`src/rtl/chamber_level_if.sv`:
```
// Request/gate inputs and level/status outputs of the chamber level controller.
interface chamber_level_if;
  logic       increase;
  logic       decrease;
  logic       gateR;
  logic       gateL;
  logic [3:0] level;
  logic       busy;
  logic       done;
  logic       reject;
  logic       abort;
  logic       leftGood;
  logic       rightGood;
  logic [6:0] hexOut;

  modport master (
    output increase, decrease, gateR, gateL,
    input  level, busy, done, reject, abort, leftGood, rightGood, hexOut
  );

  modport slave (
    input  increase, decrease, gateR, gateL,
    output level, busy, done, reject, abort, leftGood, rightGood, hexOut
  );
endinterface

```
`src/rtl/chamber_level_ctrl.sv`:
```
// Steps the modelled chamber level toward LEVEL_MAX or 0, one unit per STEP_CYCLES clocks, under gate interlock.
// Requests sampled only in IDLE and ignored while busy; status pulses are registered, one cycle after the causing edge.
module chamber_level_ctrl #(
  parameter int STEP_CYCLES = 4,
  parameter int LEVEL_MAX   = 5
) (
  input  logic           clk,
  input  logic           reset,
  chamber_level_if.slave bus
);
  localparam int CW = $clog2(STEP_CYCLES);
  localparam logic [3:0]    LVL_TOP  = 4'(LEVEL_MAX);
  localparam logic [CW-1:0] CNT_LAST = CW'(STEP_CYCLES - 1);

  typedef enum logic [1:0] {IDLE, FILL, DRAIN, DONE} state_t;

  state_t        state_q, state_d;
  logic [3:0]    level_q, level_d;
  logic [CW-1:0] cnt_q, cnt_d;
  logic          busy_q, done_q, reject_q, abort_q;
  logic          done_d, reject_d, abort_d;
  logic          gate_open, any_req, refuse;
  logic [3:0]    level_step;

  assign gate_open = bus.gateR | bus.gateL;
  assign any_req   = bus.increase | bus.decrease;
  assign refuse    = (bus.increase & bus.decrease) | gate_open
                   | (bus.increase & (level_q == LVL_TOP))
                   | (bus.decrease & (level_q == 4'd0));
  assign level_step = (state_q == FILL) ? level_q + 4'd1 : level_q - 4'd1;

  always_comb begin
    state_d  = state_q;
    level_d  = level_q;
    cnt_d    = cnt_q;
    done_d   = 1'b0;
    reject_d = 1'b0;
    abort_d  = 1'b0;
    unique case (state_q)
      IDLE: begin
        if (any_req) begin
          if (refuse) begin
            reject_d = 1'b1;
          end else begin
            state_d = bus.increase ? FILL : DRAIN;
            cnt_d   = '0;
          end
        end
      end
      FILL, DRAIN: begin
        // An open gate wins over a level step landing on the same edge.
        if (gate_open) begin
          state_d = IDLE;
          abort_d = 1'b1;
          cnt_d   = '0;
        end else if (cnt_q == CNT_LAST) begin
          cnt_d   = '0;
          level_d = level_step;
          if (((state_q == FILL) && (level_step == LVL_TOP)) ||
              ((state_q == DRAIN) && (level_step == 4'd0))) begin
            state_d = DONE;
            done_d  = 1'b1;
          end
        end else begin
          cnt_d = cnt_q + 1'b1;
        end
      end
      DONE: state_d = IDLE;
      default: state_d = IDLE;
    endcase
  end

  always_ff @(posedge clk) begin
    if (reset) begin
      state_q  <= IDLE;
      level_q  <= 4'd0;
      cnt_q    <= '0;
      busy_q   <= 1'b0;
      done_q   <= 1'b0;
      reject_q <= 1'b0;
      abort_q  <= 1'b0;
    end else begin
      state_q  <= state_d;
      level_q  <= level_d;
      cnt_q    <= cnt_d;
      busy_q   <= (state_d != IDLE);
      done_q   <= done_d;
      reject_q <= reject_d;
      abort_q  <= abort_d;
    end
  end

  logic [6:0] hex_d;
  always_comb begin
    hex_d = 7'b1111111;
    unique case (level_q)
      4'd0: hex_d = 7'b1000000;
      4'd1: hex_d = 7'b1111001;
      4'd2: hex_d = 7'b0100100;
      4'd3: hex_d = 7'b0110000;
      4'd4: hex_d = 7'b0011001;
      4'd5: hex_d = 7'b0010010;
      4'd6: hex_d = 7'b0000010;
      4'd7: hex_d = 7'b1111000;
      4'd8: hex_d = 7'b0000000;
      4'd9: hex_d = 7'b0010000;
      default: hex_d = 7'b1111111;
    endcase
  end

  assign bus.level     = level_q;
  assign bus.busy      = busy_q;
  assign bus.done      = done_q;
  assign bus.reject    = reject_q;
  assign bus.abort     = abort_q;
  assign bus.leftGood  = (level_q == LVL_TOP) & ~busy_q;
  assign bus.rightGood = (level_q == 4'd0) & ~busy_q;
  assign bus.hexOut    = hex_d;
endmodule

```
`src/flat_wrapper.sv`:
```
// flat-port wrapper written by rule: the top's interface ports become plain ports
module chamber_level_ctrl_flat 
#(
  parameter int STEP_CYCLES = 4,
  parameter int LEVEL_MAX   = 5
)
  (clk, reset, bus_increase, bus_decrease, bus_gateR, bus_gateL, bus_level, bus_busy, bus_done, bus_reject, bus_abort, bus_leftGood, bus_rightGood, bus_hexOut);
  chamber_level_if bus_i ();
  input  logic clk;
  input  logic reset;
  input wire logic [$bits(bus_i.increase)-1:0] bus_increase;
  input wire logic [$bits(bus_i.decrease)-1:0] bus_decrease;
  input wire logic [$bits(bus_i.gateR)-1:0] bus_gateR;
  input wire logic [$bits(bus_i.gateL)-1:0] bus_gateL;
  output wire logic [$bits(bus_i.level)-1:0] bus_level;
  output wire logic [$bits(bus_i.busy)-1:0] bus_busy;
  output wire logic [$bits(bus_i.done)-1:0] bus_done;
  output wire logic [$bits(bus_i.reject)-1:0] bus_reject;
  output wire logic [$bits(bus_i.abort)-1:0] bus_abort;
  output wire logic [$bits(bus_i.leftGood)-1:0] bus_leftGood;
  output wire logic [$bits(bus_i.rightGood)-1:0] bus_rightGood;
  output wire logic [$bits(bus_i.hexOut)-1:0] bus_hexOut;
  assign bus_i.increase = bus_increase;
  assign bus_i.decrease = bus_decrease;
  assign bus_i.gateR = bus_gateR;
  assign bus_i.gateL = bus_gateL;
  assign bus_level = bus_i.level;
  assign bus_busy = bus_i.busy;
  assign bus_done = bus_i.done;
  assign bus_reject = bus_i.reject;
  assign bus_abort = bus_i.abort;
  assign bus_leftGood = bus_i.leftGood;
  assign bus_rightGood = bus_i.rightGood;
  assign bus_hexOut = bus_i.hexOut;
  chamber_level_ctrl #(.STEP_CYCLES(STEP_CYCLES), .LEVEL_MAX(LEVEL_MAX)) u_core (.clk(clk), .reset(reset), .bus(bus_i));
endmodule
```
`config.mk`:
```
export PLATFORM = asap7
export DESIGN_NAME = chamber_level_ctrl_flat
export DESIGN_NICKNAME = d
export VERILOG_FILES = /design/src/rtl/chamber_level_if.sv /design/src/rtl/chamber_level_ctrl.sv /design/src/flat_wrapper.sv
export SDC_FILE = /design/constraint.sdc
export NUM_CORES = 1
export LEC_CHECK = 0
export BUFFER_PORTS_ARGS = -buffer_cell BUFx2_ASAP7_75t_R
export CAP_MARGIN = 20
export CORE_MARGIN = 1.2
export CORE_UTILIZATION = 60
export CORNER = BC
export CTS_BUF_LIST = BUFx4_ASAP7_75t_R
export CTS_CLUSTER_SIZE = 28
export DETAILED_ROUTE_END_ITERATION = 7
export PLACE_DENSITY = 0.86
export SYNTH_ARGS = -nofsm -noshare
export SYNTH_HDL_FRONTEND = slang
export SYNTH_SLANG_ARGS = --single-unit
```
`constraint.sdc`:
```
# times in ps, capacitances in fF
create_clock -name clk -period 570 [get_ports clk]
set_clock_uncertainty 10 [all_clocks]
set_input_delay 57 -clock clk [delete_from_list [all_inputs] [get_ports clk]]
set_output_delay 57 -clock clk [all_outputs]
set_load 1 [all_outputs]
```
## Word-level counts from Yosys, hierarchy flattened

Memory sizes are Yosys's and may differ from the RTL's. A register that Yosys moved wholly into a read port is not among the register bits.
Cells that the tools add are included.

| storage, ports and cells | value |
|---|---|
| memories | 1 |
| ROM bits | 112 |
| bits of input ports | 6 |
| register bits after elaboration | 12 |
| logic and storage cells | 67 |
| output and inout port bits | 17 |

Memories:

| name | words | bits a word | read ports | clocked after memory_dff | write ports | line | text |
|---|---|---|---|---|---|---|---|
| (no name shown) | 16 | 7 | 1 | 1 | 0 | chamber_level_ctrl.sv:96 | `unique case (level_q)` |

| operators by class | value |
|---|---|
| bitwise gates (word level) | 16 |
| reductions and logical operators | 14 |
| $add $sub $neg | 3 |
| equal/unequal tests | 8 |
| mux-type cells | 18 |

Operator list:

| cell | count |
|---|---|
| $mux 2 | 10 |
| $mux 4 | 3 |
| $eq 4x3->1 const B | 2 |
| $logic_not 4->1 | 2 |
| $eq 2x2->1 const B | 3 |
| $not 1->1 | 6 |
| $pmux 2 s3 | 1 |
| $reduce_and 3->1 | 2 |
| $and 1x1->1 | 5 |
| $or 1x1->1 | 5 |
| $add 4x1->4 const B | 1 |
| $pmux 2 s2 | 1 |
| $reduce_bool 2->1 | 2 |
| $reduce_or 2->1 | 2 |
| $reduce_or 4->1 | 1 |
| $sub 4x1->4 const B | 1 |
| $mux 1 | 3 |
| $reduce_or 3->1 | 1 |
| $add 2x1->2 const B | 1 |
| $eq 2x1->1 const B | 1 |
| $logic_and 1x1->1 | 2 |
| $logic_not 2->1 | 1 |
| $ne 2x1->1 const B | 1 |
| $ne 2x2->1 const B | 1 |
| $logic_or 1x1->1 | 1 |

## Longest topological paths before layout

Gate-level depths: netlist of the first run.

| depth | value |
|---|---|
| depth after elaboration | 10 |
| gate-level depth with buffers | 11 |
| depth with buffers taken out | 10 |

## Least setup slack after synthesis of the first run

Ideal clock, no wire load.

| path | value |
|---|---|
| path type | flip-flop to flip-flop |
| start | register u_core.state_q[0] |
| end | register, netlist name u_core.bus.hexOut[1] |
| buffers on the path | 1 |
| slack | 309.8 ps |
| library setup time | 15.0 ps |
| arrival | 235.1 ps |
| required time | 545.0 ps |
| stages on the path, launching flop included | 12 |
| clock period less this slack | 260.2 ps |
| path through | DFFHQNx1 -> BUFx6f -> INVx2 -> NAND2x1 -> FAx1 -> OR2x2 -> NOR3x1 -> AOI21x1 -> INVx2 -> NAND2x1 -> AND2x2 -> OA22x2 |

| on the way | value |
|---|---|
| longest elaborated chain between the ends | 5 |
| elaborated cells on any way between the ends | 7 |
| classes of those cells | eq/ne (2); mux (3); reduce/logical (2) |

RTL lines:

| what | line | text |
|---|---|---|
| start, declared | chamber_level_ctrl.sv:17 | `state_t state_q, state_d;` |
| start signal, assigned | chamber_level_ctrl.sv:83 | `state_q <= state_d;` |
| $eq 2x2->1 or $eq 2x1->1 (tied branches) | chamber_level_ctrl.sv:39, chamber_level_ctrl.sv:30 |  |
| $reduce_or 2->1 | chamber_level_ctrl.sv:39 | `unique case (state_q)` |
| $reduce_and 3->1 (no line) | n/a |  |
| $mux 4 (no line) * (2 in series) | n/a |  |

Mark *: on every way between the ends. The rest lies on a longest branch, timed or not.
A chain may end at the register's enable or synchronous reset.

## Final worst setup path of the first run

| path | value |
|---|---|
| start | register u_core.state_q[0] |
| end | register, netlist name u_core.bus.hexOut[3] |

| on the way | value |
|---|---|
| longest elaborated chain between the ends | 5 |
| elaborated cells on any way between the ends | 7 |
| classes of those cells | eq/ne (2); mux (3); reduce/logical (2) |

RTL lines:

| what | line |
|---|---|
| $eq 2x2->1 or $eq 2x1->1 (tied branches) | chamber_level_ctrl.sv:39, chamber_level_ctrl.sv:30 |
| $reduce_or 2->1 | chamber_level_ctrl.sv:39 |
| $reduce_and 3->1 (no line) | n/a |
| $mux 4 (no line) * (2 in series) | n/a |

Marked as above.

==> flow_metrics.tcl, run 1 <==
set metrics [dict create \
    nets 167 \
    critical-path-top-delay-family "compound AO/OA/AOI/OAI gates" \
    via_per_inst 6.16 \
    dr.pass1.iters 2 \
    p_seq_share_pct 57.9 \
    wl_per_cell_um 1.41 \
    post-dp-hpwl_um 219 \
    fin_tns_setup_ps 0 \
    cts.sink_count 19 \
    rsz0062_at_grt "false" \
    cts.reportedPaths.clkPinSlew_ps 17 \
    worst-path-buf-inv 1 \
    drc_errors 0 \
    synth_area_per_cell_um2 0.122 \
    wirelength_um 277 \
    cts_setup_buffers 0 \
    tightest_slew_ps 69.7 \
    drv_cap 0 \
    cp.required_ps 599 \
    rows 19 \
    htree_levels 1 \
    crit_type "reg2reg" \
    clockBufferDepth 2 \
    drive_gt1_share_pct 31.4 \
    slew_viol_final 0 \
    layout_min_cycle_time_ps 291 \
    crit_slowest_cell "DFFHQNx1" \
    setup_violations 0 \
    ys_seq_area_share_pct 32.5 \
    cts_tree "done" \
    grt_pass1_wl_um 473 \
    area_growth_pct 13.5 \
    power.density_nw_per_um2 4530 \
    hp-class "in2reg" \
    power.leakage_nw 12.3 \
    comb_power_share_pct 6.7 \
    track_usage_pct 6.05 \
    netlist_instances 140 \
    yosysUniqueCellTypes 31 \
    syn_nets 147 \
    synth.top_cell.area_share_pct 32.5 \
    die_w_um 7.73 \
    seq_area_um2 5.54 \
    netlist.top_cell.by_area "DFFHQNx1" \
    cp_cell_sequence "INVx2 > NAND2x1 > FAx1 > OR3x1 > AO21x1 > AO21x1 > OA21x2 > OR4x1" \
    clkLatencyLatePin_ps 39 \
    grt_max_degree 13 \
    multi_input_area_um2 9.37 \
    fin_crit_sh_pct 51.0 \
    max_freq_mhz 3440 \
    fillerInstances 144 \
    path_max_fanout 12 \
    p_clk_share_pct 35.4 \
    clockRootBuffer "BUFx4" \
    io_pins 23 \
    switchingPower_mw 0.0207 \
    diodes 0 \
    port_buffers 22 \
    p_sw_share_pct 23.7 \
    grt.overflow.total 0 \
    cpPeakStageDelay_ps 62 \
    drt_iter0_drc 24 \
    die_h_um 7.73 \
    crit_top_cell "AO21x1" \
    synth_warnings 1 \
    synth_area_um2 17.0 \
    die_area_um2 59.7 \
    max-slew-margin-rel_pct 78.2 \
    cp-end-kind "flip-flop" \
    core_area_um2 26.9 \
    grt_pass1_vias 1107 \
    finalPower_mw 0.0875 \
    start_kind "flip-flop" \
    start_util_pct 63.4 \
    cp.arrival_ps 319 \
    cts_made_buffers 3 \
    yosys-top-cells-area "DFFHQNx1 (33%), INVx1 (6.4%), NOR2x1 (4.6%)" \
    final_antenna_net_count 0 \
    hold_viol 0 \
    p_int_mw 0.0668 \
    holdBufCountCts 0 \
    vias 1213 \
    cts_resized 0 \
    status "finished, final reports clean" \
    synth_seq_cells 19 \
    gp_congestion 0.538 \
    irDropWorstVdd_uv 2110 \
]
==> metrics by stage <==
step | utilization (%) | std cells | hold WS (ps) | instance area [um^2] | worst slack, ps
after floorplan | - | 140 | 40.5 | 17.0 | 310
after global placement | 70.5 | 193 | 41.8 | 18.9 | 282
after detailed placement | 70.5 | 193 | 43.2 | 18.9 | 278
after CTS | 71.9 | 197 | 26.0 | 19.3 | 282
after global routing | 71.9 | 197 | 26.7 | 19.3 | 271
final | 71.9 | 197 | 26.3 | 19.3 | 279
==> registers in the layout (all words and copies together) (netlist names) <==
name and cells:
u_core.bus.busy 1, u_core.bus.abort 1, u_core.state_q 2, u_core.bus.hexOut 7, u_core.cnt_q 2, u_core.bus.level 4
u_core.bus.done 1, u_core.bus.reject 1
==> cell families (layout without fill, tap and decap cells) <==
family | count (synthesis) | in the layout | synth area share (%)
simple gates | 53 | 53 | 30.1
xor+xnor | 2 | 2 | 1.97
fa+ha+maj | 1 | 1 | 1.20
compound gates | 30 | 30 | 21.7
flops | 19 | 19 | 32.5
buf+inv | 35 | 54 | 12.4
==> worst register-to-register path, stage by stage (launching register included) <==
cell and delay (ps):
DFFHQNx1 62, INVx2 17, NAND2x1 26, FAx1 33, OR3x1 30, AO21x1 16, AO21x1 38, OA21x2 32
OR4x1 26
==> layout by cell type (no fill, tap or decap), drive strengths merged <==
cell	count
AO221	1
NAND3	1
AO21	7
XNOR2	2
AND5	1
NAND2	8
OR2	3
OR4	7
AND2	6
OA21	5
AOI211	4
AOI22	1
NOR3	3
AND4	5
FA	1
AO31	1
OA22	1
BUF	25
OAI21	3
AOI21	4
DFFHQN	19
NOR2	9
AO33	1
OA211	2
INV	29
AND3	5
OR3	5
==> final cells by class <==
| cell class | instances | share of cell area [%] |
|---|---|---|
| flip-flops and latches | 19 | 28.7 |
| multi-input cells | 86 | 48.5 |
| clock buffers | 3 | 1.58 |
| well taps | 38 | 5.73 |
| inverters | 28 | 6.79 |
| clock inverters | 1 | 0.452 |
| repair buffers | 22 | 8.30 |
==> layer usage <==
metal	global-route usage [%]	part of all wire (%)	wire length, um	vias to the layer above
M2	13.5	37	103	628
M4	2.10	9.4	26	16
M6	0	0	0	0
M1	-	-	-	504
M7	0	0	0	-
M5	2.30	4.7	13	0
M3	11.8	48	134	65
==> worst paths after layout <==
check	from	endpoint	slack, ps	cells past startpoint
setup reg to reg	u_core.state_q[0]	u_core.bus.hexOut[3]	279	8
hold reg to reg	u_core.cnt_q[1]	u_core.cnt_q[1]	43	2
hold / removal	reset	u_core.bus.busy	26	2
setup / recovery	u_core.state_q[0]	u_core.bus.hexOut[3]	279	8
==> synth_stat cells (all sizes together) <==
cell type and count:
OR3 5, INV 28, AOI21 4, BUF 7
XNOR2 2, OA21 5, DFFHQN 19, OR2 3
AND5 1, AOI211 4, AO31 1, AND2 6
NOR2 9, FA 1, OAI21 3, AND4 5
AO21 7, AO221 1, AO33 1, OA211 2
NAND2 8, NOR3 3, NAND3 1, OR4 7
OA22 1, AND3 5, AOI22 1
==> power by group through the flow <==
stage	combinational, mW	clock, mW	sequential [mW]
2_1_floorplan	0.00442	0	0.0524
3_3_place_gp	0.00579	0	0.0526
3_5_place_dp	0.00586	0	0.0526
4_1_cts	0.00588	0.0315	0.0507
5_1_grt	0.00619	0.0332	0.0506
6_report	0.00586	0.0310	0.0507
Note: power is estimated with default switching activity, not from simulation.
==> inputs of run 2 (changes only) <==
--- a/config.mk
+++ b/config.mk
@@ -8,12 +8,12 @@
 export BUFFER_PORTS_ARGS = -buffer_cell BUFx2_ASAP7_75t_R
 export CAP_MARGIN = 20
 export CORE_MARGIN = 1.2
-export CORE_UTILIZATION = 60
+export CORE_UTILIZATION = 58
 export CORNER = BC
 export CTS_BUF_LIST = BUFx4_ASAP7_75t_R
 export CTS_CLUSTER_SIZE = 28
 export DETAILED_ROUTE_END_ITERATION = 7
-export PLACE_DENSITY = 0.86
+export PLACE_DENSITY = 0.83
 export SYNTH_ARGS = -nofsm -noshare
 export SYNTH_HDL_FRONTEND = slang
 export SYNTH_SLANG_ARGS = --single-unit
==> constraint.sdc (replaced) <==
# times in ps, capacitances in fF
create_clock -name clk -period 300 [get_ports clk]
set_clock_uncertainty 10 [all_clocks]
set_input_delay 30 -clock clk [delete_from_list [all_inputs] [get_ports clk]]
set_output_delay 30 -clock clk [all_outputs]
set_load 1 [all_outputs]
==> run 2 against run 1 <==
  * Global-route usage increased by 0.14 points
  * Highest routed layer unchanged
  * Largest power group unchanged
  * First-iteration DRC count increased by 33%
  * Worst hold slack got worse by 16 ps
==> flow_metrics.tcl, run 2 (same netlist as run 1, synthesis figures left out) <==
set metrics [dict create \
    grt_pass1_wl_um 495 \
    start_kind "flip-flop" \
    largest_reg_flops 7 \
    cp.required_ps 323 \
    cts_tree "done" \
    core_area_um2 27.4 \
    drv_cap 0 \
    tightest_slew_ps 69.6 \
    die_area_um2 61.1 \
    hold_viol 0 \
    fin_tns_setup_ps 0 \
    drive_gt1_share_pct 33.5 \
    final_cell_mix "INVx1 (25), BUFx2 (23), DFFHQNx1 (19), NOR2x1 (9), NAND2x1 (8)" \
    vias 1232 \
    cts.reportedPaths.clkPinSlew_ps 18 \
    via_per_inst 6.10 \
    wirelength_um 285 \
    finalPower_mw 0.168 \
    drt_iter0_drc 32 \
    r2r_slack_ps 38 \
    grt_pass1_vias 1188 \
    fin_crit_sh_pct 87.4 \
    die_h_um 7.82 \
    crit_type "reg2reg" \
    clkLatencyLatePin_ps 39 \
    final_common_cell "INVx1" \
    layout_min_cycle_time_ps 262 \
    area_growth_pct 16.0 \
    fillerInstances 139 \
    cts_made_buffers 3 \
    diodes 0 \
    nets 172 \
    slew_viol_final 0 \
    hp-class "in2reg" \
    final_antenna_net_count 0 \
    max-slew-margin-rel_pct 78.3 \
    start_util_pct 62.1 \
    cp-end-kind "flip-flop" \
    cts.sink_count 19 \
    track_usage_pct 6.19 \
    post-dp-hpwl_um 228 \
    path_max_fanout 8 \
    htree_levels 1 \
    grt_max_degree 13 \
    cts_resized 0 \
    rsz0062_at_grt "false" \
    dr.pass1.iters 2 \
    cp.arrival_ps 285 \
    port_buffers 22 \
    setup_violations 0 \
    drc_errors 0 \
    grt.overflow.total 0 \
    irDropWorstVdd_uv 4250 \
    clockBufferDepth 2 \
    die_w_um 7.82 \
    power.density_nw_per_um2 8500 \
    rows 19 \
    status "finished, final reports clean" \
    io_pins 23 \
    max_freq_mhz 3810 \
    clockRootBuffer "BUFx4" \
    wl_per_cell_um 1.41 \
    power.leakage_nw 13.0 \
    gp_congestion 0.506 \
]
run 2: stage by stage:
stage | utilization, % | instances | area, um^2 | setup WS, ps | hold WS, ps
floorplan | - | 140 | 17.0 | 39.8 | 31.1
global placement | 70.3 | 197 | 19.3 | 40.6 | 41.8
detailed placement | 70.3 | 197 | 19.3 | 36.1 | 42.5
CTS | 72.0 | 202 | 19.8 | 39.8 | 10.9
global route | 72.0 | 202 | 19.8 | 27.4 | 12.3
finish | 72.0 | 202 | 19.8 | 37.8 | 10.8
run 2: power breakdown:
part | total (mW) | leakage, nW | switching (mW) | internal, mW
clock network | 0.0600 | 0.294 | 0.0338 | 0.0262
registers | 0.0961 | 3.09 | 0.000301 | 0.0958
logic | 0.0118 | 9.61 | 0.00651 | 0.00527
run 2: layout make-up:
| type | instances | area (um^2) | area share [%] |
|---|---|---|---|
| multi-input combinational | 86 | 9.37 | 47.5 |
| sequential | 19 | 5.54 | 28.0 |
| timing repair buffer | 27 | 2.03 | 10.3 |
| inverter | 28 | 1.31 | 6.64 |
| tap | 38 | 1.11 | 5.61 |
| clock buffer | 3 | 0.306 | 1.55 |
| clock inverter | 1 | 0.0875 | 0.443 |
run 2: worst paths after layout:
path | startpoint | to | depth (start not counted)
hold reg to reg | u_core.cnt_q[1] | u_core.cnt_q[1] | 2
setup reg to reg | u_core.state_q[0] | u_core.bus.hexOut[1] | 10
setup / recovery | u_core.state_q[0] | u_core.bus.hexOut[1] | 10
hold / removal | reset | u_core.bus.busy | 3
run 2: layer usage:
layer / global-route usage (%) / wire [um] / up-vias
M6: 0 / 0 / 0
M7: 0 / 0 / -
M5: 1.98 / 12 / 0
M3: 12.7 / 136 / 69
M2: 12.8 / 106 / 631
M4: 2.69 / 30 / 18
M1: - / - / 514
run 2: what timing repair did:
item	4_1_cts	5_1_grt
setup buffers	0	0
hold buffers	1	0
hold endpoints to repair	1	0
endpoints found under the setup margin	0	0
run 2: worst max-delay path, cell delays in order, from the launching register on:
cell and delay, ps:
DFFHQNx1 43, INVx2 11, NAND2x1 23, FAx1 49, OR2x2 19, NOR3x1 12
AOI21x1 21, INVx2 19, NAND2x1 11, AND2x2 19, OA22x2 17
==> inputs of run 3 (changes only) <==
--- a/config.mk
+++ b/config.mk
@@ -8,12 +8,12 @@
 export BUFFER_PORTS_ARGS = -buffer_cell BUFx2_ASAP7_75t_R
 export CAP_MARGIN = 20
 export CORE_MARGIN = 1.2
-export CORE_UTILIZATION = 58
+export CORE_UTILIZATION = 50
 export CORNER = BC
 export CTS_BUF_LIST = BUFx4_ASAP7_75t_R
 export CTS_CLUSTER_SIZE = 28
 export DETAILED_ROUTE_END_ITERATION = 7
-export PLACE_DENSITY = 0.83
+export PLACE_DENSITY = 0.74
 export SYNTH_ARGS = -nofsm -noshare
 export SYNTH_HDL_FRONTEND = slang
 export SYNTH_SLANG_ARGS = --single-unit
==> run 3 against run 2 <==
  * Total power fell by 1.6%
  * Highest routed layer unchanged
  * Worst setup slack improved by 0.89 ps
  * Via count rose by 0.49%
  * Routed wire length rose by 0.70%
==> flow_metrics.tcl, run 3 (same netlist as run 1, synthesis figures left out) <==
set metrics [dict create \
    drt_iter0_drc 17 \
    grt_max_degree 13 \
    rows 21 \
    largest_reg_flops 7 \
    die_h_um 8.24 \
    drive_gt1_share_pct 33.1 \
    wl_per_cell_um 1.40 \
    worstHoldPathCells 2 \
    final_common_cell "INVx1" \
    start_util_pct 52.0 \
    via_per_inst 6.04 \
    rsz0062_at_grt "false" \
    worst_slack_ps 38.7 \
    dr_wl_m4_um 24 \
    final_cell_mix "INVx1 (25), BUFx2 (22), DFFHQNx1 (19), NOR2x1 (9), NAND2x1 (8)" \
    path_max_fanout 12 \
    place_area_um2 19.4 \
    drc_errors 0 \
    grt_pass1_wl_um 474 \
    cp.required_ps 328 \
    wirelength_um 287 \
    final_antenna_net_count 0 \
    cts_tree "done" \
    tightest_slew_ps 68.6 \
    r2r-start "u_core.state_q[1]" \
    cts.reportedPaths.clkPinSlew_ps 17 \
    r2r_slack_ps 39 \
    worst_hold_slack_ps 0.171 \
    wl_m3_um 135 \
    gp_congestion 0.491 \
    nets 171 \
    design_area_um2 19.8 \
    drt-m2-wl_um 112 \
    pre_cts_ws_ps 34.8 \
    status "finished, final reports clean" \
    power.density_nw_per_um2 8350 \
    cts_made_buffers 3 \
    hold_viol 0 \
    drv_cap 0 \
    fillerInstances 186 \
    fin_crit_sh_pct 87.1 \
    top_layer "M5" \
    cts_resized 0 \
    cp-end-kind "flip-flop" \
    post-dp-hpwl_um 228 \
    htree_levels 1 \
    clkLatencyLatePin_ps 39 \
    irDropWorstVdd_uv 5740 \
    r2r_cells 7 \
    cts.sink_count 19 \
    crit_type "reg2reg" \
    max_freq_mhz 3830 \
    vias 1238 \
    max-slew-margin-rel_pct 78.6 \
    clockBufferDepth 2 \
    area_growth_pct 16.1 \
    start_kind "flip-flop" \
    power.leakage_nw 12.9 \
    fin_tns_setup_ps 0 \
    hold_path_startpoint "reset" \
    grt_pass1_vias 1146 \
    die_w_um 8.24 \
    multi_input_area_um2 9.37 \
    slew_viol_final 0 \
    die_area_um2 67.8 \
    hold_path_end "u_core.bus.busy" \
    finalPower_mw 0.165 \
    layout_min_cycle_time_ps 261 \
    cts_setup_buffers 0 \
    clockRootBuffer "BUFx4" \
    port_buffers 22 \
    hp-class "in2reg" \
    worst_r2r_endpoint "u_core.bus.hexOut[3]" \
    diodes 0 \
    seq_area_um2 5.54 \
    holdBufCountCts 0 \
    io_pins 23 \
    grt.overflow.total 0 \
    core_area_um2 32.8 \
    cp.arrival_ps 290 \
    setup_violations 0 \
    dr.pass1.iters 2 \
    track_usage_pct 5.30 \
]
[run 3: routing by layer]
layer	global-route usage, %	vias up
M6	0	0
M2	11.7	655
M3	10.3	56
M1	-	512
M5	2.15	0
M4	1.77	15
M7	0	-
[run 3: report_power, final]
group / internal (mW) / leakage, nW / total, mW / switching [mW]
clock: 0.0252 / 0.261 / 0.0575 / 0.0323
sequential: 0.0958 / 3.09 / 0.0961 / 0.000302
combinational: 0.00506 / 9.56 / 0.0115 / 0.00648
total: 0.126 / 12.9 / 0.165 / 0.0391
[run 3: worst max-delay path, stage by stage, from the launching register on]
cell,delay (ps)
DFFHQNx1,49
NAND2x1,28
FAx1,31
OR3x1,30
AO21x1,16
AO21x1,39
OA21x2,29
OR4x1,26
[run 3: cell type report]
type	count	share of cell area, %
Multi-Input combinational cell	86	47.4
Sequential cell	19	28.0
Timing Repair Buffer	26	9.88
Inverter	28	6.64
Tap cell	42	6.19
Clock buffer	3	1.55
Clock inverter	1	0.295
[run 3: metrics by stage]
step | instances | util (%)
6_report | 205 | 60.3
5_1_grt | 205 | 60.3
4_1_cts | 205 | 60.3
3_5_place_dp | 201 | 59.2
3_3_place_gp | 201 | 59.2
2_1_floorplan | 140 | -
[run 3: how the worst max path moves through the flow]
stage	startpoint	endpoint	slack (ps)	cells past startpoint
floorplan	u_core.state_q[0]	u_core.bus.hexOut[1]	40	11
global placement	u_core.state_q[1]	u_core.bus.hexOut[3]	39	7
detailed placement	u_core.state_q[1]	u_core.bus.hexOut[3]	35	7
CTS	u_core.state_q[1]	u_core.bus.hexOut[1]	39	9
global route	u_core.state_q[1]	u_core.bus.hexOut[1]	27	9
finish	u_core.state_q[1]	u_core.bus.hexOut[3]	39	7
